This run uses the ASAP7 PDK with modified .lib files. The gates' delay, capacitance and power values were changed, so the results differ from those of the original ASAP7. The other PDK files (.lef, .gds, wire RC) are unchanged.

<file path="config.mk">
export PLATFORM = asap7
export DESIGN_NAME = stack_ctrl
export DESIGN_NICKNAME = d
export VERILOG_FILES = /design/src/rtl/stack_ctrl.sv
export SDC_FILE = /design/constraint.sdc
export NUM_CORES = 1
export LEC_CHECK = 0
export ABC_AREA = 1
export BC_NLDM_LIB_FILES = /design/modified/asap7sc7p5t_AO_RVT_FF_nldm_211120.lib /design/modified/asap7sc7p5t_INVBUF_RVT_FF_nldm_220122.lib /design/modified/asap7sc7p5t_OA_RVT_FF_nldm_211120.lib /design/modified/asap7sc7p5t_SIMPLE_RVT_FF_nldm_211120.lib /design/modified/asap7sc7p5t_SEQ_RVT_FF_nldm_220123.lib
export BUFFER_PORTS_ARGS = -buffer_cell BUFx2_ASAP7_75t_R
export CAP_MARGIN = 20
export CELL_PAD_IN_SITES_DETAIL_PLACEMENT = 1
export CELL_PAD_IN_SITES_GLOBAL_PLACEMENT = 1
export CORE_MARGIN = 1.5
export CORE_UTILIZATION = 47
export CORNER = BC
export DETAILED_ROUTE_END_ITERATION = 8
export GPL_TIMING_DRIVEN = 0
export MAX_ROUTING_LAYER = M5
export PLACE_DENSITY = 0.87
export RECOVER_POWER = 100
export SYNTH_ARGS = -nofsm -noshare
export SYNTH_HDL_FRONTEND = slang
export SYNTH_SLANG_ARGS = --single-unit
</file>
<file path="constraint.sdc">
# times in ps, capacitances in fF
create_clock -name clk -period 615 [get_ports clk]
set_input_delay 30.75 -clock clk [delete_from_list [all_inputs] [get_ports clk]]
set_output_delay 30.75 -clock clk [all_outputs]
set_load 1 [all_outputs]
</file>
<file path="src/rtl/stack_ctrl.sv">
// Command sequencer for the 16x19 hardware stack: PUSH/POP/CALL/RET/INT/RETI with
// atomic capacity checks, sticky overflow/underflow flags and a high-water depth mark.
module stack_ctrl #(
  parameter int unsigned DW       = 19,
  parameter int unsigned SPW      = 4,
  parameter int unsigned SP_EMPTY = 15
) (
  input  logic           clk,
  input  logic           reset,
  input  logic           cmd_valid,
  output logic           cmd_ready,
  input  logic [2:0]     cmd_op,
  input  logic [DW-1:0]  cmd_wdata,
  input  logic [DW-1:0]  cmd_wdata2,
  output logic           rsp_valid,
  output logic           rsp_err,
  output logic [DW-1:0]  rsp_rdata,
  output logic [DW-1:0]  rsp_rdata2,
  output logic           stk_push,
  output logic           stk_pop,
  output logic [DW-1:0]  stk_push_data,
  input  logic [DW-1:0]  stk_pop_data,
  input  logic [SPW-1:0] stk_sp,
  output logic           err_ovf,
  output logic           err_unf,
  input  logic           clr_err,
  output logic [SPW-1:0] max_depth
);

  typedef enum logic [1:0] {S_IDLE, S_OP1, S_OP2, S_RESP} state_t;
  typedef enum logic [2:0] {
    OP_NOP  = 3'd0, OP_PUSH = 3'd1, OP_POP  = 3'd2, OP_CALL = 3'd3,
    OP_RET  = 3'd4, OP_INT  = 3'd5, OP_RETI = 3'd6, OP_RSVD = 3'd7
  } op_t;

  localparam logic [SPW:0] SP_EMPTY_W = (SPW+1)'(SP_EMPTY);
  localparam logic [SPW:0] DEPTH_MAX  = {1'b0, {SPW{1'b1}}};

  state_t          state_q, state_d;
  op_t             op_q, op_d, cmd_op_t;
  logic [DW-1:0]   wdata2_q, wdata2_d;
  logic            err_q, err_d;
  logic            push_d, pop_d, rsp_valid_d, rsp_err_d, cmd_ready_d;
  logic [DW-1:0]   push_data_d, rdata_d, rdata2_d;
  logic            ovf_set, unf_set;
  logic            accept_c, push_type_c, pop_type_c;
  logic [SPW:0]    sp_w, depth_c, need_w;
  logic [SPW-1:0]  depth_sat;

  assign cmd_op_t    = op_t'(cmd_op);
  assign accept_c    = cmd_valid & cmd_ready;
  assign push_type_c = cmd_op_t inside {OP_PUSH, OP_CALL, OP_INT};
  assign pop_type_c  = cmd_op_t inside {OP_POP, OP_RET, OP_RETI};
  assign need_w      = (cmd_op_t inside {OP_INT, OP_RETI}) ? (SPW+1)'(2) : (SPW+1)'(1);

  // Free slots equal sp; occupied entries equal SP_EMPTY - sp.
  assign sp_w      = {1'b0, stk_sp};
  assign depth_c   = (sp_w > SP_EMPTY_W) ? '0 : SP_EMPTY_W - sp_w;
  assign depth_sat = (depth_c > DEPTH_MAX) ? {SPW{1'b1}} : depth_c[SPW-1:0];

  always_comb begin
    state_d     = state_q;
    op_d        = op_q;
    wdata2_d    = wdata2_q;
    err_d       = err_q;
    push_d      = 1'b0;
    pop_d       = 1'b0;
    push_data_d = '0;
    rdata_d     = rsp_rdata;
    rdata2_d    = rsp_rdata2;
    ovf_set     = 1'b0;
    unf_set     = 1'b0;
    unique case (state_q)
      S_IDLE: begin
        if (accept_c) begin
          op_d     = cmd_op_t;
          wdata2_d = cmd_wdata2;
          rdata_d  = '0;
          rdata2_d = '0;
          err_d    = 1'b0;
          if (push_type_c && (sp_w < need_w)) begin
            err_d   = 1'b1;
            ovf_set = 1'b1;
            state_d = S_RESP;
          end else if (pop_type_c && (depth_c < need_w)) begin
            err_d   = 1'b1;
            unf_set = 1'b1;
            state_d = S_RESP;
          end else if (push_type_c) begin
            push_d      = 1'b1;
            push_data_d = cmd_wdata;
            state_d     = S_OP1;
          end else if (pop_type_c) begin
            pop_d   = 1'b1;
            state_d = S_OP1;
          end else begin
            state_d = S_RESP;
          end
        end
      end
      S_OP1: begin
        state_d = S_RESP;
        if (op_q == OP_INT) begin
          push_d      = 1'b1;
          push_data_d = wdata2_q;
          state_d     = S_OP2;
        end else if (op_q == OP_RETI) begin
          pop_d    = 1'b1;
          rdata2_d = stk_pop_data;
          state_d  = S_OP2;
        end else if (op_q inside {OP_POP, OP_RET}) begin
          rdata_d = stk_pop_data;
        end
      end
      S_OP2: begin
        if (op_q == OP_RETI) rdata_d = stk_pop_data;
        state_d = S_RESP;
      end
      S_RESP: state_d = S_IDLE;
    endcase
    rsp_valid_d = (state_d == S_RESP);
    rsp_err_d   = (state_d == S_RESP) & err_d;
    cmd_ready_d = (state_d == S_IDLE);
  end

  // Strobes and response fields are registered from the next-state decode.
  always_ff @(posedge clk or posedge reset) begin
    if (reset) begin
      state_q       <= S_IDLE;
      op_q          <= OP_NOP;
      wdata2_q      <= '0;
      err_q         <= 1'b0;
      cmd_ready     <= 1'b1;
      rsp_valid     <= 1'b0;
      rsp_err       <= 1'b0;
      rsp_rdata     <= '0;
      rsp_rdata2    <= '0;
      stk_push      <= 1'b0;
      stk_pop       <= 1'b0;
      stk_push_data <= '0;
      err_ovf       <= 1'b0;
      err_unf       <= 1'b0;
    end else begin
      state_q       <= state_d;
      op_q          <= op_d;
      wdata2_q      <= wdata2_d;
      err_q         <= err_d;
      cmd_ready     <= cmd_ready_d;
      rsp_valid     <= rsp_valid_d;
      rsp_err       <= rsp_err_d;
      rsp_rdata     <= rdata_d;
      rsp_rdata2    <= rdata2_d;
      stk_push      <= push_d;
      stk_pop       <= pop_d;
      stk_push_data <= push_data_d;
      err_ovf       <= clr_err ? 1'b0 : (err_ovf | ovf_set);
      err_unf       <= clr_err ? 1'b0 : (err_unf | unf_set);
    end
  end

  always_ff @(posedge clk or posedge reset) begin
    if (reset)                       max_depth <= '0;
    else if (depth_sat > max_depth)  max_depth <= depth_sat;
  end

endmodule

</file>
<file path="asap7_excerpts/config.mk">
# Some lines of asap7/config.mk
# The design's config.mk overrides what is set with ?=.
export DONT_USE_CELLS          = *x1p*_ASAP7* *xp*_ASAP7*
export DONT_USE_CELLS          += SDF* ICG*
export PLACE_DENSITY ?= 0.60
export MIN_ROUTING_LAYER       ?= M2
export MIN_CLK_ROUTING_LAYER   ?= M4
export MAX_ROUTING_LAYER       ?= M7
</file>
<file path="asap7_excerpts/tech.lef">
# Some lines of asap7/lef/asap7_tech_1x_201209.lef
LAYER M2
  TYPE ROUTING ;
  DIRECTION HORIZONTAL ;
  WIDTH 0.018 ;
  PITCH 0.045 0.036 ;
END M2
LAYER M3
  TYPE ROUTING ;
  DIRECTION VERTICAL ;
  PITCH 0.036 ;
  WIDTH 0.018 ;
END M3
LAYER M4
  TYPE ROUTING ;
  DIRECTION HORIZONTAL ;
  PITCH 0.048 ;
  WIDTH 0.024 ;
END M4
LAYER M5
  TYPE ROUTING ;
  DIRECTION VERTICAL ;
  PITCH 0.048 ;
  WIDTH 0.024 ;
END M5
LAYER M6
  TYPE ROUTING ;
  DIRECTION HORIZONTAL ;
  PITCH 0.064 ;
  WIDTH 0.032 ;
END M6
LAYER M7
  TYPE ROUTING ;
  DIRECTION VERTICAL ;
  PITCH 0.064 ;
  WIDTH 0.032 ;
  TYPE ROUTING ;
  DIRECTION VERTICAL ;
END M7
# Some lines of asap7/lef/asap7sc7p5t_28_R_1x_220121a.lef
SITE asap7sc7p5t
  CLASS CORE ;
  SIZE 0.054 BY 0.270 ;
END asap7sc7p5t
</file>
<file path="asap7_excerpts/setRC.tcl">
# Some lines of asap7/setRC.tcl
# kohm/um and fF/um, for estimates until the routed wires are extracted.
set_layer_rc -layer M2 -resistance 4.62311E-02 -capacitance 1.84542E-01
set_layer_rc -layer M3 -resistance 3.63251E-02 -capacitance 1.53955E-01
set_layer_rc -layer M4 -resistance 2.03083E-02 -capacitance 1.89434E-01
set_layer_rc -layer M5 -resistance 1.93005E-02 -capacitance 1.71593E-01
set_layer_rc -layer M6 -resistance 1.18619E-02 -capacitance 1.76146E-01
set_layer_rc -layer M7 -resistance 1.25311E-02 -capacitance 1.47030E-01
set_wire_rc -signal -resistance 3.23151E-02 -capacitance 1.73323E-01
set_wire_rc -clock -resistance 5.13971E-02 -capacitance 1.44549E-01
</file>
<file path="asap7_excerpts/modified/cells.lib">
/* modified .lib: these are not the original PDK's values */
/* An excerpt, not the whole library; the values are the modified ones that the flow read. Cells:
   for some kinds of gate, the type with the most total area after synthesis (run 1). It also covers
   part of the worst setup path after layout (run 1). Delay tables are given for some arcs of that
   path, cut to the rows and columns near its slews and loads. The other tables are samples, cut to
   their first index points. Units and nominal conditions, the same in each file, are given once.
   Other cells, attributes and tables are omitted. */
/* /design/modified/asap7sc7p5t_AO_RVT_FF_nldm_211120.lib (modified) */
library (asap7sc7p5t_AO_RVT_FF_nldm_211120) {
  delay_model : table_lookup;
  capacitive_load_unit (1,ff);
  leakage_power_unit : "1pW";
  time_unit : "1ps";
  voltage_unit : "1V";
  nom_voltage : 0.77;
  lu_table_template (delay_template_7x7_x1) {
    variable_1 : input_net_transition;
    variable_2 : total_output_net_capacitance;
  }
  cell (AO21x1_ASAP7_75t_R) {
    area : 0.08748;
    leakage_power () {
      value : 68.8927;
    }
    pin (Y) {
      direction : output;
      function : "(A1 * A2) + (B)";
      max_capacitance : 46.08;
      timing () {
        related_pin : "A1";
        timing_sense : positive_unate;
        timing_type : combinational;
        cell_rise (delay_template_7x7_x1) {
          index_1 ("5, 10, 20");
          index_2 ("0.72, 1.44");
          values ( \
            "14.0283, 16.6162", \
            "15.0271, 17.6193", \
            "16.6809, 19.3205" \
          );
        }
      }
    }
    pin (A1) {
      direction : input;
      capacitance : 0.539407;
      rise_capacitance : 0.539407;
      fall_capacitance : 0.532089;
    }
    pin (A2) {
      direction : input;
      capacitance : 0.551731;
      rise_capacitance : 0.551731;
      fall_capacitance : 0.551581;
    }
    pin (B) {
      direction : input;
      capacitance : 0.551983;
      rise_capacitance : 0.545332;
      fall_capacitance : 0.551983;
    }
  }
}
/* /design/modified/asap7sc7p5t_INVBUF_RVT_FF_nldm_220122.lib (modified) */
library (asap7sc7p5t_INVBUF_RVT_FF_nldm_211120) {
  lu_table_template (delay_template_7x7_x1) {
    variable_1 : input_net_transition;
    variable_2 : total_output_net_capacitance;
  }
  power_lut_template (power_template_7x7_x1) {
    variable_1 : input_transition_time;
    variable_2 : total_output_net_capacitance;
  }
  cell (BUFx12f_ASAP7_75t_R) {
    area : 0.26244;
    leakage_power () {
      value : 365.302;
    }
    pin (Y) {
      direction : output;
      function : "A";
      max_capacitance : 368.64;
    }
    pin (A) {
      direction : input;
      capacitance : 3.30422;
      rise_capacitance : 3.30422;
      fall_capacitance : 3.29808;
    }
  }
  cell (BUFx2_ASAP7_75t_R) {
    area : 0.0729;
    pin (Y) {
      direction : output;
      function : "A";
      max_capacitance : 92.16;
      timing () {
        related_pin : "A";
        timing_sense : positive_unate;
        timing_type : combinational;
        cell_rise (delay_template_7x7_x1) {
          index_1 ("20, 40, 80");
          index_2 ("5.76, 11.52, 23.04");
          values ( \
            "31.2462, 41.5637, 61.8615", \
            "36.2966, 46.7125, 67.0192", \
            "42.9646, 53.3033, 73.7336" \
          );
        }
      }
    }
    pin (A) {
      direction : input;
      capacitance : 0.732843;
      rise_capacitance : 0.732843;
      fall_capacitance : 0.732417;
    }
  }
  cell (INVx1_ASAP7_75t_R) {
    area : 0.04374;
    leakage_power () {
      value : 33.2685;
    }
    pin (Y) {
      direction : output;
      function : "!A";
      max_capacitance : 46.08;
      timing () {
        related_pin : "A";
        timing_sense : negative_unate;
        timing_type : combinational;
        cell_fall (delay_template_7x7_x1) {
          index_1 ("5, 10, 20, 40");
          index_2 ("0.72, 1.44");
          values ( \
            "4.92824, 6.69773", \
            "6.20595, 8.33355", \
            "7.81347, 10.6682", \
            "9.81857, 13.6675" \
          );
        }
      }
      internal_power () {
        related_pin : "A";
        rise_power (power_template_7x7_x1) {
          index_1 ("5, 10");
          index_2 ("0.72, 1.44");
          values ( \
            "0.187337, 0.19294", \
            "0.180373, 0.183745" \
          );
        }
      }
    }
    pin (A) {
      direction : input;
      capacitance : 0.861482;
      rise_capacitance : 0.861434;
      fall_capacitance : 0.861482;
    }
  }
}
/* /design/modified/asap7sc7p5t_OA_RVT_FF_nldm_211120.lib (modified) */
library (asap7sc7p5t_OA_RVT_FF_nldm_211120) {
  lu_table_template (delay_template_7x7_x1) {
    variable_1 : input_net_transition;
    variable_2 : total_output_net_capacitance;
  }
  cell (OAI21x1_ASAP7_75t_R) {
    area : 0.11664;
    leakage_power () {
      value : 91.5746;
    }
    pin (Y) {
      direction : output;
      function : "(!A1 * !A2) + (!B)";
      max_capacitance : 46.08;
      timing () {
        related_pin : "A1";
        timing_sense : negative_unate;
        timing_type : combinational;
        cell_rise (delay_template_7x7_x1) {
          index_1 ("5, 10");
          index_2 ("0.72, 1.44");
          values ( \
            "11.5886, 14.5009", \
            "13.8769, 16.7434" \
          );
        }
      }
    }
    pin (A1) {
      direction : input;
      capacitance : 1.26399;
      rise_capacitance : 1.26399;
      fall_capacitance : 1.24942;
    }
    pin (A2) {
      direction : input;
      capacitance : 1.1005;
      rise_capacitance : 1.09916;
      fall_capacitance : 1.1005;
    }
    pin (B) {
      direction : input;
      capacitance : 1.40647;
      rise_capacitance : 1.40584;
      fall_capacitance : 1.40647;
    }
  }
}
/* /design/modified/asap7sc7p5t_SIMPLE_RVT_FF_nldm_211120.lib (modified) */
library (asap7sc7p5t_SIMPLE_RVT_FF_nldm_250407) {
  lu_table_template (delay_template_7x7) {
    variable_1 : input_net_transition;
    variable_2 : total_output_net_capacitance;
  }
  power_lut_template (power_template_7x7) {
    variable_1 : input_transition_time;
    variable_2 : total_output_net_capacitance;
  }
  cell (AND2x2_ASAP7_75t_R) {
    area : 0.08748;
    cell_leakage_power : 73.1116;
    leakage_power () {
      value : 73.1116;
    }
    pin (Y) {
      direction : output;
      function : "(A * B)";
      max_capacitance : 92.16;
      timing () {
        related_pin : "A";
        timing_sense : positive_unate;
        timing_type : combinational;
        cell_rise (delay_template_7x7) {
          index_1 ("5, 10, 20");
          index_2 ("1.44, 2.88");
          values ( \
            "19.6441, 23.0078", \
            "20.9553, 24.3158", \
            "23.2954, 26.6736" \
          );
        }
      }
    }
    pin (A) {
      direction : input;
      capacitance : 0.667322;
      rise_capacitance : 0.667322;
      fall_capacitance : 0.653998;
    }
    pin (B) {
      direction : input;
      capacitance : 0.680873;
      rise_capacitance : 0.679844;
      fall_capacitance : 0.680873;
    }
  }
  cell (MAJx2_ASAP7_75t_R) {
    area : 0.13122;
    cell_leakage_power : 195.927;
    leakage_power () {
      value : 195.927;
    }
    pin (Y) {
      direction : output;
      function : "(A * B) + (A * C) + (B * C)";
      max_capacitance : 92.16;
      timing () {
        related_pin : "A";
        timing_sense : positive_unate;
        timing_type : combinational;
        cell_rise (delay_template_7x7) {
          index_1 ("5, 10, 20");
          index_2 ("1.44, 2.88");
          values ( \
            "18.4204, 21.2703", \
            "20.0213, 22.8668", \
            "23.1882, 26.0252" \
          );
        }
      }
    }
    pin (A) {
      direction : input;
      capacitance : 0.732699;
      rise_capacitance : 0.732699;
      fall_capacitance : 0.732359;
    }
    pin (B) {
      direction : input;
      capacitance : 1.38828;
      rise_capacitance : 1.37601;
      fall_capacitance : 1.38828;
    }
    pin (C) {
      direction : input;
      capacitance : 1.19554;
      rise_capacitance : 1.19271;
      fall_capacitance : 1.19554;
    }
  }
  cell (NAND2x1_ASAP7_75t_R) {
    area : 0.08748;
    cell_leakage_power : 97.8506;
    leakage_power () {
      value : 97.8506;
    }
    pin (Y) {
      direction : output;
      function : "(!A) + (!B)";
      max_capacitance : 46.08;
      internal_power () {
        related_pin : "B";
        rise_power (power_template_7x7) {
          index_1 ("5, 10");
          index_2 ("0.72, 1.44, 2.88");
          values ( \
            "0.235683, 0.257677, 0.277802", \
            "0.214957, 0.234039, 0.256235" \
          );
        }
      }
    }
    pin (A) {
      direction : input;
      capacitance : 1.00345;
      rise_capacitance : 1.00345;
      fall_capacitance : 0.972138;
    }
    pin (B) {
      direction : input;
      capacitance : 1.00491;
      rise_capacitance : 1.00341;
      fall_capacitance : 1.00491;
    }
  }
  cell (NAND2x2_ASAP7_75t_R) {
    area : 0.1458;
    pin (Y) {
      direction : output;
      function : "(!A) + (!B)";
      max_capacitance : 92.16;
      timing () {
        related_pin : "B";
        timing_sense : negative_unate;
        timing_type : combinational;
        cell_fall (delay_template_7x7) {
          index_1 ("20, 40, 80, 160");
          index_2 ("1.44, 2.88, 5.76");
          values ( \
            "6.43765, 8.49055, 11.7466", \
            "7.69874, 10.4416, 14.7673", \
            "8.94424, 12.5059, 18.3108", \
            "9.65395, 14.4257, 22.0719" \
          );
        }
      }
    }
    pin (A) {
      direction : input;
      capacitance : 1.95215;
      rise_capacitance : 1.95215;
      fall_capacitance : 1.89366;
    }
    pin (B) {
      direction : input;
      capacitance : 2.06624;
      rise_capacitance : 2.06269;
      fall_capacitance : 2.06624;
    }
  }
  cell (NOR2x1_ASAP7_75t_R) {
    area : 0.08748;
    cell_leakage_power : 37.6158;
    leakage_power () {
      value : 37.6158;
    }
    pin (Y) {
      direction : output;
      function : "(!A * !B)";
      max_capacitance : 46.08;
      timing () {
        related_pin : "A";
        timing_sense : negative_unate;
        timing_type : combinational;
        cell_rise (delay_template_7x7) {
          index_1 ("5, 10, 20");
          index_2 ("0.72, 1.44, 2.88");
          values ( \
            "9.47291, 12.1103, 17.2688", \
            "11.1745, 13.896, 19.0803", \
            "13.3666, 16.6115, 22.372" \
          );
        }
      }
    }
    pin (A) {
      direction : input;
      capacitance : 1.28554;
      rise_capacitance : 1.24225;
      fall_capacitance : 1.28554;
    }
    pin (B) {
      direction : input;
      capacitance : 1.30294;
      rise_capacitance : 1.30294;
      fall_capacitance : 1.30063;
    }
  }
  cell (OR2x2_ASAP7_75t_R) {
    area : 0.08748;
    cell_leakage_power : 129.227;
    leakage_power () {
      value : 129.227;
    }
    pin (Y) {
      direction : output;
      function : "(A) + (B)";
      max_capacitance : 92.16;
      timing () {
        related_pin : "A";
        timing_sense : positive_unate;
        timing_type : combinational;
        cell_rise (delay_template_7x7) {
          index_1 ("5, 10");
          index_2 ("1.44, 2.88, 5.76");
          values ( \
            "18.5688, 21.6307, 27.0284", \
            "20.5977, 23.6517, 29.0594" \
          );
        }
      }
    }
    pin (A) {
      direction : input;
      capacitance : 0.493742;
      rise_capacitance : 0.482899;
      fall_capacitance : 0.493742;
    }
    pin (B) {
      direction : input;
      capacitance : 0.491956;
      rise_capacitance : 0.491956;
      fall_capacitance : 0.491465;
    }
  }
  cell (TIEHIx1_ASAP7_75t_R) {
    area : 0.04374;
    cell_leakage_power : 0.657283;
    leakage_power () {
      value : 0.657283;
    }
    pin (H) {
      direction : output;
      function : "1";
    }
  }
  cell (XOR2x2_ASAP7_75t_R) {
    area : 0.16038;
    cell_leakage_power : 116.713;
    leakage_power () {
      value : 116.713;
    }
    pin (Y) {
      direction : output;
      function : "(A * !B) + (!A * B)";
      max_capacitance : 92.16;
      timing () {
        related_pin : "A";
        timing_sense : non_unate;
        timing_type : combinational;
        cell_rise (delay_template_7x7) {
          index_1 ("5, 10");
          index_2 ("1.44, 2.88");
          values ( \
            "26.7568, 29.7514", \
            "28.4565, 31.4558" \
          );
        }
      }
    }
    pin (A) {
      direction : input;
      capacitance : 1.0257;
      rise_capacitance : 0.946281;
      fall_capacitance : 1.0257;
    }
    pin (B) {
      direction : input;
      capacitance : 1.11419;
      rise_capacitance : 1.11419;
      fall_capacitance : 1.10746;
    }
  }
}
/* /design/modified/asap7sc7p5t_SEQ_RVT_FF_nldm_220123.lib (modified) */
library (asap7sc7p5t_SEQ_RVT_FF_nldm_220123) {
  lu_table_template (delay_template_7x7) {
    variable_1 : input_net_transition;
    variable_2 : total_output_net_capacitance;
  }
  power_lut_template (passive_power_template_7x1) {
    variable_1 : input_transition_time;
  }
  cell (DFFASRHQNx1_ASAP7_75t_R) {
    area : 0.37908;
    leakage_power () {
      value : 125.843;
    }
    pin (QN) {
      direction : output;
      function : "IQN";
      max_capacitance : 46.08;
      timing () {
        related_pin : "CLK";
        timing_sense : non_unate;
        timing_type : rising_edge;
        cell_rise (delay_template_7x7) {
          index_1 ("20, 40");
          index_2 ("2.88, 5.76, 11.52");
          values ( \
            "41.4437, 49.3805, 62.9054", \
            "44.6649, 52.6011, 66.1205" \
          );
        }
      }
    }
    pin (CLK) {
      direction : input;
      capacitance : 0.427679;
      rise_capacitance : 0.427679;
      fall_capacitance : 0.427514;
      internal_power () {
        when : "(!D * !RESETN * !SETN * !QN)";
        rise_power (passive_power_template_7x1) {
          index_1 ("5, 10, 20");
          values ( \
            "0.324465, 0.31977, 0.315223" \
          );
        }
      }
    }
    pin (D) {
      direction : input;
      capacitance : 0.529915;
      rise_capacitance : 0.529915;
      fall_capacitance : 0.527434;
    }
    pin (RESETN) {
      direction : input;
      capacitance : 0.682473;
      rise_capacitance : 0.682473;
      fall_capacitance : 0.680258;
    }
    pin (SETN) {
      direction : input;
      capacitance : 0.989791;
      rise_capacitance : 0.987793;
      fall_capacitance : 0.989791;
    }
    ff (IQN,IQNN) {
      clear : "!SETN";
      clocked_on : "CLK";
      next_state : "!D";
      preset : "!RESETN";
    }
  }
}
</file>
(results with the modified .lib)
Word level (Yosys, flattened, before mapping)
Index checks and enable logic that the tools add are counted.
{"block": "totals", "latch_bits": 0, "n_memories": 0, "in_bits": 68, "mem_bits_rw": 0, "ff_bits": 93, "output_inout_bits": 68, "word_cells": 109, "romBits": 0}
{"block": "classes", "n_mul": 0, "div": 0, "n_reduce_logical": 13, "n_eq_ne": 20, "n_addsub": 1, "magnitude_cmp": 5, "mux": 51, "n_bitwise": 4, "n_shift": 0}
{"operator": "19-bit 2-to-1 mux", "count": 11}
{"operator": "19-bit case mux with 2 select lines", "count": 2}
{"operator": "19-bit case mux with 3 select lines", "count": 1}
{"operator": "1-bit 2-to-1 mux", "count": 26}
{"operator": "3-bit equality test (second input constant)", "count": 6}
{"operator": "2-bit 2-to-1 mux", "count": 6}
{"operator": "2-bit inequality test (second input constant)", "count": 6}
{"operator": "3-bit by 2-bit equality test with 1-bit output (second input constant)", "count": 3}
{"operator": "3-bit nonzero test", "count": 3}
{"operator": "2-bit case mux with 4 select lines", "count": 1}
{"operator": "2-bit equality test (second input constant)", "count": 3}
{"operator": "6-bit AND reduction", "count": 1}
{"operator": "2-bit nonzero test", "count": 3}
{"operator": "5-bit by 4-bit > comparator with 1-bit output (second input constant)", "count": 1}
{"operator": "5-bit by 2-bit < comparator with 1-bit output", "count": 1}
{"operator": "5-bit 2-to-1 mux", "count": 1}
{"operator": "4-bit by 4-bit subtractor with 5-bit output (first input constant)", "count": 1}
{"operator": "4-bit > comparator", "count": 1}
{"operator": "4-bit > comparator (second input constant)", "count": 1}
{"operator": "2-bit zero test", "count": 2}
{"operator": "4-bit by 2-bit < comparator with 1-bit output", "count": 1}
{"operator": "4-bit 2-to-1 mux", "count": 1}
{"operator": "1-bit case mux with 2 select lines", "count": 2}
{"operator": "4-bit AND reduction", "count": 1}
{"operator": "6 further kinds", "count": 9}

Longest topological paths before layout
Gate-level depths: netlist (run 1).
{"block": "logic_depth", "depth_word": 11, "ltp_mapped": 9, "depth_no_buf": 9}

Worst setup path after synthesis (run 1)
No wires, ideal clock.
{"block": "synth_timing", "kind": "reg2reg", "startpoint": "register state_q[0]", "endpoint": "register rsp_rdata[0]", "stages_incl_launch_ff": 10, "period_less_slack_ps": 189.5, "path_buffers": 1, "arrival_ps": 177.5, "t_required_ps": 603.0, "path_slack_ps": 425.5, "setup_ps": 12.0, "cell_sequence": "DFFASRHQNx1 > INVx3 > NAND2x2 > INVx4 > NAND2x2 > AND2x4 > NAND3x2 > BUFx12f > NAND2x2 > NAND2x2"}
{"block": "synth_via", "elab_chain_cells": 3, "elab_cells_between_ends": 11, "classes_between": "7 x eq/ne; 1 x mux; 3 x reduce/logical"}
{"element": "start, declared", "line_no": "39", "rtl": "state_t state_q, state_d;"}
{"element": "start signal, assigned", "line_no": "144", "rtl": "state_q <= state_d;"}
{"element": "2-bit by 1-bit equality test with 1-bit output (tied with other cells)", "line_no": "73", "rtl": "unique case (state_q)"}
{"element": "2-bit inequality test (no line) / 3-bit nonzero test (equally long branches)"}
{"element": "6-bit AND reduction (no line)"}
{"element": "end signal, assigned", "line_no": "151", "rtl": "rsp_rdata <= rdata_d;"}
{"element": "end, declared", "line_no": "17", "rtl": "output logic [DW-1:0] rsp_rdata,"}
Several ways; a longest one is shown, not always the timed one.
A chain may end at the register's enable or synchronous reset.

Final worst setup path (run 1)
{"block": "layout_timing", "startpoint": "register op_q[1]", "endpoint": "register rsp_rdata[6]"}
{"block": "layout_via", "elab_chain_cells": 4, "elab_cells_between_ends": 10, "classes_between": "8 x eq/ne; 2 x reduce/logical"}
{"element": "start, declared", "line_no": "40", "rtl": "op_t op_q, op_d, cmd_op_t;"}
{"element": "start signal, assigned", "line_no": "145", "rtl": "op_q <= op_d;"}
{"element": "3-bit by 2-bit equality test with 1-bit output / 3-bit equality test (equally long branches)", "line_no": "111", "rtl": "end else if (op_q inside {OP_POP, OP_RET}) begin"}
{"element": "2-bit nonzero test", "line_no": "111"}
{"element": "2-bit inequality test (no line)"}
{"element": "6-bit AND reduction (no line) *"}
Every way passes the cells marked *; elsewhere a longest branch is shown, timed or not.

The excerpt's cells in the synthesized netlist (run 1)
{"cell_type": "DFFASRHQNx1", "count": 93, "area_um2": 35.254}
{"cell_type": "NAND2x1", "count": 88, "area_um2": 7.698}
{"cell_type": "NAND2x2", "count": 46, "area_um2": 6.707}
{"cell_type": "INVx1", "count": 106, "area_um2": 4.636}
{"cell_type": "OAI21x1", "count": 19, "area_um2": 2.216}
{"cell_type": "AO21x1", "count": 24, "area_um2": 2.100}
{"cell_type": "NOR2x1", "count": 24, "area_um2": 2.100}
{"cell_type": "OR2x2", "count": 20, "area_um2": 1.750}
{"cell_type": "AND2x2", "count": 19, "area_um2": 1.662}
{"cell_type": "BUFx12f", "count": 3, "area_um2": 0.787}
{"cell_type": "BUFx2", "count": 5, "area_um2": 0.364}
{"cell_type": "XOR2x2", "count": 1, "area_um2": 0.160}
{"cell_type": "MAJx2", "count": 1, "area_um2": 0.131}
{"cell_type": "TIEHIx1", "count": 1, "area_um2": 0.044}
{"cell_type": "other types (14)", "count": 63, "area_um2": 9.200}
{"cell_type": "total", "count": 513, "area_um2": 74.810}

Cell delays on the worst setup path of the routed design (run 1)
With extracted wires. A load is pins plus wire; the timer also models wire resistance, so a delay can differ from the table's value at that load.
{"block": "layout_launch", "kind": "reg2reg", "launch_clock_arrival_ps": 69.0}
{"cell_type": "DFFASRHQNx1", "arc": "CLK -> QN", "edges": "rise -> rise", "input_wire_delay_ps": 0.0, "input_slew_ps": 26.4, "load_fF": 6.19, "arc_delay_ps": 50.9, "out_arrival_ps": 119.9}
{"cell_type": "INVx1", "arc": "A -> Y", "edges": "rise -> fall", "input_wire_delay_ps": 0.6, "input_slew_ps": 39.4, "load_fF": 1.26, "arc_delay_ps": 12.5, "out_arrival_ps": 133.0}
{"cell_type": "NAND2x1", "arc": "B -> Y", "edges": "fall -> rise", "input_wire_delay_ps": 0.2, "input_slew_ps": 15.8, "load_fF": 2.18, "arc_delay_ps": 11.5, "out_arrival_ps": 144.6}
{"cell_type": "INVx1", "arc": "A -> Y", "edges": "rise -> fall", "input_wire_delay_ps": 0.2, "input_slew_ps": 16.7, "load_fF": 1.25, "arc_delay_ps": 9.1, "out_arrival_ps": 153.9}
{"cell_type": "NAND2x1", "arc": "B -> Y", "edges": "fall -> rise", "input_wire_delay_ps": 0.1, "input_slew_ps": 11.0, "load_fF": 6.24, "arc_delay_ps": 19.0, "out_arrival_ps": 173.1}
{"cell_type": "NAND2x2", "arc": "B -> Y", "edges": "rise -> fall", "input_wire_delay_ps": 0.9, "input_slew_ps": 39.1, "load_fF": 3.13, "arc_delay_ps": 10.6, "out_arrival_ps": 184.6}
{"cell_type": "NAND3x1", "arc": "C -> Y", "edges": "fall -> rise", "input_wire_delay_ps": 0.2, "input_slew_ps": 14.2, "load_fF": 11.73, "arc_delay_ps": 35.7, "out_arrival_ps": 220.5}
{"cell_type": "BUFx2", "arc": "A -> Y", "edges": "rise -> rise", "input_wire_delay_ps": 2.7, "input_slew_ps": 70.2, "load_fF": 22.51, "arc_delay_ps": 69.2, "out_arrival_ps": 292.4}
{"cell_type": "NAND2x2", "arc": "B -> Y", "edges": "rise -> fall", "input_wire_delay_ps": 4.2, "input_slew_ps": 99.9, "load_fF": 2.42, "arc_delay_ps": 11.6, "out_arrival_ps": 308.2}
{"cell_type": "NAND2x2", "arc": "A -> Y", "edges": "fall -> rise", "input_wire_delay_ps": 0.4, "input_slew_ps": 19.1, "load_fF": 0.70, "arc_delay_ps": 9.0, "out_arrival_ps": 317.6}
{"block": "layout_path_end", "arrival_ps": 317.6, "t_required_ps": 672.2, "path_slack_ps": 354.6}

(results with the modified .lib)
==> impl_metrics.env, run 1 <==
export IMPL_period_needed_ps=260
export IMPL_cp_max_stage_delay_ps=69
export IMPL_via_per_inst=5.84
export IMPL_numPlacedInstances=834
export IMPL_critical_path_arrival_ps=318
export IMPL_cts_sink_count=93
export IMPL_worst_endpoint_required_ps=672
export IMPL_dr_wl_m4_um=142
export IMPL_synthCells=513
export IMPL_gp_congestion=0.580
export IMPL_critical_path_endpoint_type="flop"
export IMPL_share_of_power_burned_in_registers_pct=31.1
export IMPL_path_cells="INVx1 -> NAND2x1 -> INVx1 -> NAND2x1 -> NAND2x2 -> NAND3x1 -> BUFx2 -> NAND2x2 -> NAND2x2"
export IMPL_die_h_um=15.6
export IMPL_synth_top_cell_area_share_pct=47.1
export IMPL_grt_start_max_net_pins=39
export IMPL_synth_yosys_warnings=1
export IMPL_num_nets_final=948
export IMPL_p_switching_mw=0.488
export IMPL_grt_pass1_vias=5875
export IMPL_syn_area_sq_um=74.8
export IMPL_initial_core_util_pct=47.9
export IMPL_power_leakage_nw=49.0
export IMPL_utilization_pct=64.7
export IMPL_hold_violations=0
export IMPL_fillers=1272
export IMPL_cts_resized=0
export IMPL_rsz0062_at_grt="false"
export IMPL_cts_buffers=9
export IMPL_critical_path_slowest_stage_cell="BUFx2_ASAP7_75t_R"
export IMPL_drt_pass1_iter_count=7
export IMPL_critPathBufInv=3
export IMPL_latest_clock_arrival_within_the_worst_skew_pair_ps=70
export IMPL_final_setup_tns_ps=0
export IMPL_ios=136
export IMPL_grt_overflow_total=0
export IMPL_worst_slew_pin_slew_ps=152
export IMPL_layout_area_overhead_vs_synth_pct=35.2
export IMPL_ff_latch_area_sq_um=35.3
export IMPL_wirelength_um=2070
export IMPL_design_die_area_sq_um=244
export IMPL_multi_input_comb_area_sq_um=31.4
export IMPL_htree_levels=3
export IMPL_drc_errors=0
export IMPL_p_clk_share_pct=13.4
export IMPL_cts_max_path_buffers=2
export IMPL_dr_wl_m3_um=1180
export IMPL_worstSetupStartpointType="flop"
export IMPL_highest_signal_layer="M5"
export IMPL_power_frac_comb_pct=55.5
export IMPL_power_density_mw_per_mm2=10900
export IMPL_detailed_place_hpwl_um=1280
export IMPL_io_buffers=135
export IMPL_num_vias=5701
export IMPL_async_set_reset_flop_share_out_of_synthesis_pct=100
export IMPL_timing_max_cap_violations=0
export IMPL_postRouteAntennaNets=0
export IMPL_core_area_sq_um=156
export IMPL_fin_skew_ps=4.46
export IMPL_ys_flop_type="DFFASRHQNx1_ASAP7_75t_R"
export IMPL_yosysTopAreaCell="DFFASRHQNx1_ASAP7_75t_R"
export IMPL_report_final_slew_viol_count=0
export IMPL_post_synth_num_cell_types=28
export IMPL_yosys_register_bits=93
export IMPL_ctsRootBufferMaster="BUFx4_ASAP7_75t_R"
export IMPL_netlist_top_cells_area="DFFASRHQNx1_ASAP7_75t_R 47%, NAND2x1_ASAP7_75t_R 10%, NAND2x2_ASAP7_75t_R 9.0%"
export IMPL_die_w_um=15.6
export IMPL_routed_m2_length_um=637
export IMPL_p_int_mw=0.614
export IMPL_sw_frac_of_total_pct=44.3
export IMPL_relSlewSlack_pct=52.5
export IMPL_wl_per_cell_um=2.12
export IMPL_status="finished, final reports clean"
export IMPL_synthMostInstantiatedCell="INVx1_ASAP7_75t_R"
export IMPL_clock_tree_from_tritoncts="done"
export IMPL_worst_voltage_drop_across_the_vdd_grid_v=0.00541
export IMPL_cp_num_cells=9
export IMPL_gr_usage_all_layers_pct=13.6
export IMPL_path_common_cell="NAND2x2_ASAP7_75t_R"
export IMPL_timing_fmax_mhz=3840
export IMPL_cells_on_worst_hold_path=4
export IMPL_drive_above_1_share_pct=44.6
export IMPL_global_route_wire_length_before_repair_um=3200
export IMPL_sequential_element_share_of_the_synthesized_area_pct=47.1
export IMPL_timing_critical_path_fanout_max=10
export IMPL_post_synth_cell_area_avg_sq_um=0.146
export IMPL_final_period_utilization_pct=42.3
export IMPL_synth_top_cells_by_count="106 x INVx1_ASAP7_75t_R, 93 x DFFASRHQNx1_ASAP7_75t_R, 88 x NAND2x1_ASAP7_75t_R, 46 x NAND2x2_ASAP7_75t_R, 29 x NAND3x1_ASAP7_75t_R"
export IMPL_num_antenna_cells=0
export IMPL_setup_violations_final=0
export IMPL_hold_slack_ps=7.41
export IMPL_path_delay_family="simple AND/OR/NAND/NOR gates"
export IMPL_layout_cells_non_filler=977
export IMPL_hp_class="primary input to flop"
export IMPL_cts_clk_slew_worst_paths_ps=26
export IMPL_worstRegToRegCells=9
export IMPL_core_rowCount=46
export IMPL_drt_first_iter_violations=85
export IMPL_kind_of_critical_path="flop to flop"
## worst min-delay path: cells and delay by family
kind | cells | cell delay, ps
buffers and inverters | 3 | 49
AOI/OAI and AO/OA | 1 | 8
## cells by family after synthesis
group                      Yosys count  synth area share (%)
AOI/OAI and AO/OA                   51                  7.23
adders and majority gates            1                 0.175
xor gates and xnor gates             1                 0.214
and+or+nand+nor                    233                  35.2
buffers and inverters              133                  10.0
DFF                                 93                  47.1
other                                1                0.0585
## state kept, by name, summed over array words and instances (netlist names)
signal,cells
state_q,2
wdata2_q,19
stk_push_data,19
rsp_rdata,19
err_q,1
rsp_err,1
err_ovf,1
stk_pop,1
max_depth,4
rsp_valid,1
rsp_rdata2,19
cmd_ready,1
stk_push,1
err_unf,1
op_q,3
## through the flow
| stage | power (mW) | instance area [sq um] | worst slack (ps) |
|---|---|---|---|
| after CTS | 1.13 | 103 | 404 |
| after global routing | 1.14 | 101 | 347 |
| after global placement | 0.949 | 91.4 | 292 |
| after detailed placement | 0.964 | 92.0 | 409 |
| final | 1.10 | 101 | 355 |
| after floorplan | 0.837 | 78.8 | 374 |
## final cells by class
type / instances / share of cell area, %
Timing Repair Buffer: 264 / 19.0
Clock buffer: 11 / 1.31
Tap cell: 92 / 2.65
Sequential cell: 93 / 34.9
Inverter: 115 / 5.19
Clock inverter: 5 / 0.360
Multi-Input combinational cell: 286 / 31.1
Tie cell: 93 / 4.02
Buffer: 18 / 1.50
## power by group through the flow
stage | clock [mW] | sequential (mW) | combinational, mW
floorplan | 0 | 0.345 | 0.492
global placement | 0 | 0.349 | 0.600
detailed placement | 0 | 0.350 | 0.614
CTS | 0.147 | 0.344 | 0.636
global route | 0.156 | 0.347 | 0.636
finish | 0.148 | 0.343 | 0.611
## final timing paths
kind | startpoint | to | slack (ps)
max | op_q[1] | rsp_rdata[6] | 355
min | clr_err | err_unf | 7
max reg2reg | op_q[1] | rsp_rdata[6] | 355
min reg2reg | err_unf | err_unf | 38
max in group asynchronous | reset | cmd_ready | 431
min in group asynchronous | reset | stk_push_data[13] | 31
## per-layer routing
metal / vias up / global-route usage (%)
M1: 2136 / -
M2: 3127 / 18.9
M3: 337 / 25.0
M4: 101 / 2.49
M5: 0 / 3.97
M6: 0 / -
M7: - / -
## placed cells by master (no fill, tap or decap), types with 3 or more instances in the layout
cell type	netlist	layout
TIEHIx1_ASAP7_75t_R	1	93
AND2x2_ASAP7_75t_R	19	19
INVx1_ASAP7_75t_R	106	107
AOI21x1_ASAP7_75t_R	5	5
BUFx2_ASAP7_75t_R	5	278
NOR2x1_ASAP7_75t_R	24	25
OR2x2_ASAP7_75t_R	20	20
BUFx4_ASAP7_75t_R	0	9
INVx3_ASAP7_75t_R	1	6
NAND2x1_ASAP7_75t_R	88	90
NAND2x2_ASAP7_75t_R	46	44
INVx2_ASAP7_75t_R	5	4
DFFASRHQNx1_ASAP7_75t_R	93	93
OAI21x1_ASAP7_75t_R	19	19
AO21x1_ASAP7_75t_R	24	24
INVx4_ASAP7_75t_R	3	3
NAND3x1_ASAP7_75t_R	29	32
## timing repair
item / in CTS / in global routing
hold buffers: 126 / 1
endpoints found under the hold margin: 101 / 2
setup buffers: 0 / 0
Note: power is estimated with default switching activity, not from simulation.
==> run 2: changes to the inputs <==
Settings changed: ABC_AREA 1 to 0, CORE_UTILIZATION 47 to 38, PLACE_DENSITY 0.87 to 0.78.
Clock period 615 ps to 236 ps, I/O delays scaled along.
(results with the modified .lib)
==> run 2 against run 1 <==
Compared with the run above: sequential power rose to 2.7 times the previous value; core utilization fell by 5.1 points; wire length fell by 11%; total power rose to 2.5 times the previous value; cell count fell by 5.6%; register-to-register slack got worse by 350 ps; clock skew fell by 0.89 ps; global-route usage fell by 2.2 points; first-iteration DRC count rose by 2.4%; synthesized cell count fell by 21%; area after synthesis fell by 17%.
==> impl_metrics.env, run 2 <==
export IMPL_status="finished, final reports clean"
export IMPL_core_area_sq_um=158
export IMPL_synth_top_cells_by_count="102 x INVx1_ASAP7_75t_R, 93 x DFFASRHQNx1_ASAP7_75t_R, 34 x OA21x2_ASAP7_75t_R, 23 x AND3x1_ASAP7_75t_R, 21 x OR2x2_ASAP7_75t_R"
export IMPL_drt_first_iter_violations=87
export IMPL_cts_max_path_buffers=2
export IMPL_worstSetupStartpointType="flop"
export IMPL_ys_flop_type="DFFASRHQNx1_ASAP7_75t_R"
export IMPL_ctsRootBufferMaster="BUFx4_ASAP7_75t_R"
export IMPL_yosys_register_bits=93
export IMPL_fin_skew_ps=3.58
export IMPL_num_vias=5426
export IMPL_cts_clk_slew_worst_paths_ps=25
export IMPL_htree_levels=3
export IMPL_netlist_top_cells_area="DFFASRHQNx1_ASAP7_75t_R 57%, INVx1_ASAP7_75t_R 7.2%, OA21x2_ASAP7_75t_R 5.6%"
export IMPL_async_set_reset_flop_share_out_of_synthesis_pct=100
export IMPL_power_density_mw_per_mm2=29800
export IMPL_layout_area_overhead_vs_synth_pct=52.3
export IMPL_io_buffers=135
export IMPL_via_per_inst=5.89
export IMPL_synthMostInstantiatedCell="INVx1_ASAP7_75t_R"
export IMPL_hold_violations=0
export IMPL_latest_clock_arrival_within_the_worst_skew_pair_ps=67
export IMPL_worst_slew_pin_slew_ps=190
export IMPL_p_clk_share_pct=16.9
export IMPL_worst_endpoint_required_ps=292
export IMPL_num_nets_final=893
export IMPL_initial_core_util_pct=39.2
export IMPL_gp_congestion=0.621
export IMPL_cts_sink_count=93
export IMPL_post_dp_cell_area_sq_um=79.0
export IMPL_critical_path_arrival_ps=291
export IMPL_synthCells=405
export IMPL_mostFrequentLayoutCells="324 x BUFx2_ASAP7_75t_R, 102 x INVx1_ASAP7_75t_R, 93 x DFFASRHQNx1_ASAP7_75t_R, 93 x TIEHIx1_ASAP7_75t_R, 34 x OA21x2_ASAP7_75t_R"
export IMPL_timing_critical_path_fanout_max=7
export IMPL_hold_slack_ps=3.83
export IMPL_worst_voltage_drop_across_the_vdd_grid_v=0.00862
export IMPL_post_synth_num_cell_types=32
export IMPL_largest_family_of_logic_cells_by_synthesized_area="compound AO/OA/AOI/OAI gates"
export IMPL_grt_pass1_vias=5311
export IMPL_grt_overflow_total=0
export IMPL_synth_yosys_warnings=1
export IMPL_clock_tree_from_tritoncts="done"
export IMPL_wl_per_cell_um=2.00
export IMPL_ios=136
export IMPL_sequential_element_share_of_the_synthesized_area_pct=57.1
export IMPL_relSlewSlack_pct=40.5
export IMPL_yosys_area_share_simple_pct=11.7
export IMPL_postRouteAntennaNets=0
export IMPL_die_w_um=15.7
export IMPL_die_h_um=15.7
export IMPL_timing_fmax_mhz=4260
export IMPL_rsz0062_at_grt="true"
export IMPL_sw_frac_of_total_pct=33.1
export IMPL_grt_start_max_net_pins=47
export IMPL_power_total_mw=2.80
export IMPL_yosysTopAreaCell="DFFASRHQNx1_ASAP7_75t_R"
export IMPL_power_frac_comb_pct=49.9
export IMPL_gr_usage_all_layers_pct=11.4
export IMPL_kind_of_critical_path="flop to flop"
export IMPL_critical_path_endpoint_type="flop"
export IMPL_power_leakage_nw=35.7
export IMPL_drive_above_1_share_pct=54.2
export IMPL_p_switching_mw=0.926
export IMPL_period_needed_ps=235
export IMPL_design_die_area_sq_um=248
export IMPL_setup_violations_final=0
export IMPL_fin_area_sq_um=94.0
export IMPL_synth_compound_gate_area_share_pct=20.1
export IMPL_most_frequent_standard_cell_in_the_layout_excluding_fill_and_tap_cells="BUFx2_ASAP7_75t_R"
export IMPL_final_period_utilization_pct=99.6
export IMPL_wirelength_um=1850
export IMPL_share_of_synthesized_cell_area_in_full_adder_half_adder_and_majority_cells_pct=0
export IMPL_syn_area_sq_um=61.7
export IMPL_synth_top_cell_area_share_pct=57.1
export IMPL_yosys_area_share_xor_xnor_pct=1.06
export IMPL_global_route_wire_length_before_repair_um=2750
export IMPL_post_synth_cell_area_avg_sq_um=0.152
export IMPL_drt_pass1_iter_count=4
export IMPL_core_rowCount=46
export IMPL_hp_class="primary input to flop"
export IMPL_num_antenna_cells=0
export IMPL_cts_buffers=9
export IMPL_report_final_slew_viol_count=0
export IMPL_drc_errors=0
export IMPL_timing_max_cap_violations=0
export IMPL_share_of_power_burned_in_registers_pct=33.2
export IMPL_detailed_place_hpwl_um=1170
export IMPL_p_int_mw=1.87
==> run 2: timing repair <==
item | in CTS | in global routing
endpoints found under the hold margin | 105 | 25
hold buffers | 150 | 25
setup endpoints to repair | 10 | 36
resized for setup | 0 | 5
setup buffers | 4 | 1
gates cloned | 0 | 1
pin swaps | 2 | 8
==> run 2: logic make-up (layout without fill, tap and decap cells) <==
group / after synthesis / in the layout
compound gates: 107 / 107
xor+xnor: 4 / 4
simple gates: 79 / 79
buf+inv: 121 / 454
other cells: 1 / 93
flops: 93 / 93
==> run 2: per-layer routing <==
layer	wire, um	GRT usage (%)
M2	622	17.5
M3	960	19.2
M4	150	2.29
M5	114	3.52
M6	0	-
M7	0	-
==> run 2: stage by stage <==
step,utilization [%],std cells,setup slack [ps],TNS [ps]
after floorplan,-,497,13.7,0
after global placement,49.7,724,-64.5,-64.5
after detailed placement,50.1,726,-1.33,-2.09
after CTS,58.7,896,0.465,0
after global routing,59.7,922,-5.52,-63.4
final,59.7,922,1.04,0
==> run 2: power groups by stage <==
stage               sequential, mW  clock (mW)  combinational [mW]
finish                       0.931       0.473                1.40
global route                 0.943       0.496                1.45
CTS                          0.928       0.480                1.35
detailed placement           0.946           0                1.18
global placement             0.944           0                1.16
floorplan                    0.934           0               0.862
==> run 2: worst max-delay path, stage by stage, from the launching register on <==
cell and delay, ps:
DFFASRHQNx1_ASAP7_75t_R 55, NOR2x1_ASAP7_75t_R 22, AO21x1_ASAP7_75t_R 22, AND4x2_ASAP7_75t_R 38
BUFx6f_ASAP7_75t_R 24, BUFx12f_ASAP7_75t_R 21, AND3x1_ASAP7_75t_R 24, AO21x2_ASAP7_75t_R 15
==> run 2: final cells by class <==
class / count / area [sq um]
plain buffers: 18 / 1.63
multi-input cells: 190 / 20.3
repair buffers: 318 / 23.4
tie cells: 93 / 4.07
clock buffers: 13 / 2.00
flip-flops and latches: 93 / 35.3
inverters: 102 / 4.46
well taps: 92 / 2.68
clock inverters: 3 / 0.219
fillers: 1248 / 63.6
==> run 2: worst paths after layout <==
check / start / end / slack, ps / cells after the start
worst max-delay path: op_q[1] / rsp_rdata[5] / 1 / 7
worst min-delay path: cmd_valid / state_q[1] / 4 / 4
worst max register to register: op_q[1] / rsp_rdata[5] / 1 / 7
worst min register to register: err_unf / err_unf / 36 / 1
max in group asynchronous: reset / cmd_ready / 114 / 5
min in group asynchronous: reset / stk_push_data[0] / 18 / 5
==> run 3: changes to the inputs <==
Settings changed: CORE_ASPECT_RATIO from default to 1.1.
(results with the modified .lib)
==> run 3 against run 2 <==
Compared with the run above: cell count rose by 0.22%; clock power is 26% lower; worst setup slack better by 1.7 ps; via count about the same; flip-flop and latch count did not move; worst hold slack worse by 1.8 ps; clock-buffer cell count down 1; die area about the same; non-clock buffer count is 3 lower; first-iteration DRC count grew 33%; clock skew increased by 0.43 ps; fmax grew 0.72%; critical endpoint is now rsp_rdata[6]; largest cell class unchanged; largest power group unchanged; highest routed layer unchanged.
==> impl_metrics.env, run 3 (synthesized netlist as in run 2, its figures left out) <==
export IMPL_num_nets_final=890
export IMPL_rsz0062_at_grt="true"
export IMPL_cts_sink_count=93
export IMPL_drt_pass1_iter_count=3
export IMPL_design_die_area_sq_um=248
export IMPL_num_antenna_cells=0
export IMPL_report_final_slew_viol_count=0
export IMPL_worst_voltage_drop_across_the_vdd_grid_v=0.00750
export IMPL_timing_final_ws_setup_ps=2.72
export IMPL_critical_path_reg2reg_endpoint="rsp_rdata[6]"
export IMPL_cts_buffers=9
export IMPL_drt_first_iter_violations=116
export IMPL_path_common_cell="AO21x2_ASAP7_75t_R"
export IMPL_relSlewSlack_pct=47.3
export IMPL_layout_area_overhead_vs_synth_pct=51.0
export IMPL_mostFrequentLayoutCells="323 x BUFx2_ASAP7_75t_R, 103 x INVx1_ASAP7_75t_R, 93 x DFFASRHQNx1_ASAP7_75t_R, 93 x TIEHIx1_ASAP7_75t_R, 34 x OA21x2_ASAP7_75t_R"
export IMPL_p_clk_share_pct=13.3
export IMPL_htree_levels=3
export IMPL_fin_skew_ps=4.01
export IMPL_cells_on_worst_hold_path=4
export IMPL_initial_core_util_pct=38.6
export IMPL_hold_wc_startpoint="stk_sp[2]"
export IMPL_grt_busiest_layer="M3"
export IMPL_worst_endpoint_required_ps=292
export IMPL_grt_start_max_net_pins=43
export IMPL_path_cells="XOR2x1 -> AO21x2 -> AND4x2 -> BUFx12f -> AND3x1 -> AO21x2"
export IMPL_critical_path_arrival_ps=290
export IMPL_wirelength_um=1920
export IMPL_ios=136
export IMPL_timing_max_cap_violations=0
export IMPL_gr_usage_m3_pct=20.9
export IMPL_critical_path_slowest_stage_cell="DFFASRHQNx1_ASAP7_75t_R"
export IMPL_latest_clock_arrival_within_the_worst_skew_pair_ps=68
export IMPL_grtUsagem4_pct=2.59
export IMPL_worst_slew_pin_slew_ps=169
export IMPL_gr_usage_all_layers_pct=12.2
export IMPL_place_ws_ps=-0.650
export IMPL_drc_errors=0
export IMPL_cts_max_path_buffers=2
export IMPL_period_needed_ps=233
export IMPL_power_density_mw_per_mm2=28400
export IMPL_sw_frac_of_total_pct=34.3
export IMPL_worstRegToRegCells=6
export IMPL_power_total_mw=2.65
export IMPL_hp_class="primary input to flop"
export IMPL_critical_path_endpoint_type="flop"
export IMPL_grt_overflow_total=0
export IMPL_rrSetupSlack_ps=3
export IMPL_global_route_wire_length_before_repair_um=2920
export IMPL_path_delay_family="simple AND/OR/NAND/NOR gates"
export IMPL_power_leakage_nw=35.1
export IMPL_p_int_mw=1.74
export IMPL_num_vias=5429
export IMPL_clock_tree_from_tritoncts="done"
export IMPL_critPathBufInv=1
export IMPL_power_frac_comb_pct=51.7
export IMPL_io_buffers=135
export IMPL_die_h_um=16.4
export IMPL_setup_violations_final=0
export IMPL_ctsRootBufferMaster="BUFx4_ASAP7_75t_R"
export IMPL_core_rowCount=49
export IMPL_hold_violations=0
export IMPL_detailed_place_hpwl_um=1190
export IMPL_via_per_inst=5.88
export IMPL_final_period_utilization_pct=98.8
export IMPL_cts_clk_slew_worst_paths_ps=25
export IMPL_kind_of_critical_path="flop to flop"
export IMPL_status="finished, final reports clean"
export IMPL_postRouteAntennaNets=0
export IMPL_share_of_power_burned_in_registers_pct=35.0
export IMPL_most_frequent_standard_cell_in_the_layout_excluding_fill_and_tap_cells="BUFx2_ASAP7_75t_R"
export IMPL_die_w_um=15.2
export IMPL_drive_above_1_share_pct=54.0
export IMPL_wl_per_cell_um=2.08
export IMPL_core_area_sq_um=160
export IMPL_cp_max_stage_delay_ps=54
export IMPL_use_m2_pct=18.4
export IMPL_timing_fmax_mhz=4290
export IMPL_worstSetupStartpointType="flop"
export IMPL_grt_pass1_vias=5415
export IMPL_p_switching_mw=0.911
export IMPL_crit_reg2reg_launch="op_q[1]"
export IMPL_timing_critical_path_fanout_max=10
export IMPL_gp_congestion=0.576
export IMPL_worst_hold_path_endpoint="max_depth[2]"
## run 3: cell count changes in the layout (fill, tap and decap cells not counted), sizes merged
cell	delta
BUF	-4
## run 3: worst max path at each step
| stage | slack (ps) | cells after the start | endpoint | from |
|---|---|---|---|---|
| global placement | -66 | 2 | cmd_ready | reset |
| floorplan | 14 | 1 | cmd_ready | reset |
| finish | 3 | 6 | rsp_rdata[6] | op_q[1] |
| global route | -2 | 6 | rsp_rdata[6] | op_q[1] |
| detailed placement | -0.7 | 7 | rsp_rdata[5] | op_q[1] |
| CTS | 0.1 | 7 | rsp_rdata[5] | op_q[1] |
## run 3: repair_timing
action	in CTS	in global routing
hold endpoints to repair	99	22
pin swaps	0	1
resized for setup	2	4
setup buffers	2	4
hold buffers	151	22
setup endpoints to repair	11	38
## run 3: power groups by stage
stage               combinational (mW)  clock, mW  sequential (mW)
global route                      1.43      0.376            0.940
detailed placement                1.18          0            0.946
floorplan                        0.862          0            0.934
global placement                  1.16          0            0.945
finish                            1.37      0.352            0.929
CTS                               1.33      0.354            0.929
## run 3: per-layer routing
layer / routed length (um) / up-vias
M7: 0 / -
M5: 106 / 0
M4: 143 / 85
M6: 0 / 0
M2: 648 / 3003
M1: - / 2040
M3: 1020 / 301
## run 3: layout make-up
cell class                 instances  area [sq um]
fill                            1251          66.8
sequential                        93          35.3
timing repair buffer             316          23.2
multi-input combinational        190          20.4
inverter                         102          4.46
tie                               93          4.07
tap                               98          2.86
buffer                            17          1.53
clock buffer                      12          1.34
clock inverter                     3         0.190
## run 3: stage by stage
stage | std cells | cell area, sq um | TNS [ps] | utilization [%] | hold WS (ps)
6_report | 924 | 93.3 | 0 | 58.3 | 2.02
5_1_grt | 924 | 93.3 | -5.05 | 58.3 | -0.172
4_1_cts | 900 | 92.0 | 0 | 57.5 | -8.54
3_5_place_dp | 732 | 79.2 | -0.650 | 49.5 | 26.3
3_3_place_gp | 730 | 78.5 | -66.5 | 49.0 | 25.6
2_1_floorplan | 497 | 65.8 | 0 | - | 6.87
## run 3: worst min-delay path: cells and delay by family
family	cells	cell delay, ps
buffers and inverters	2	25
and+or+nand+nor	1	25
AOI/OAI and AO/OA	1	19
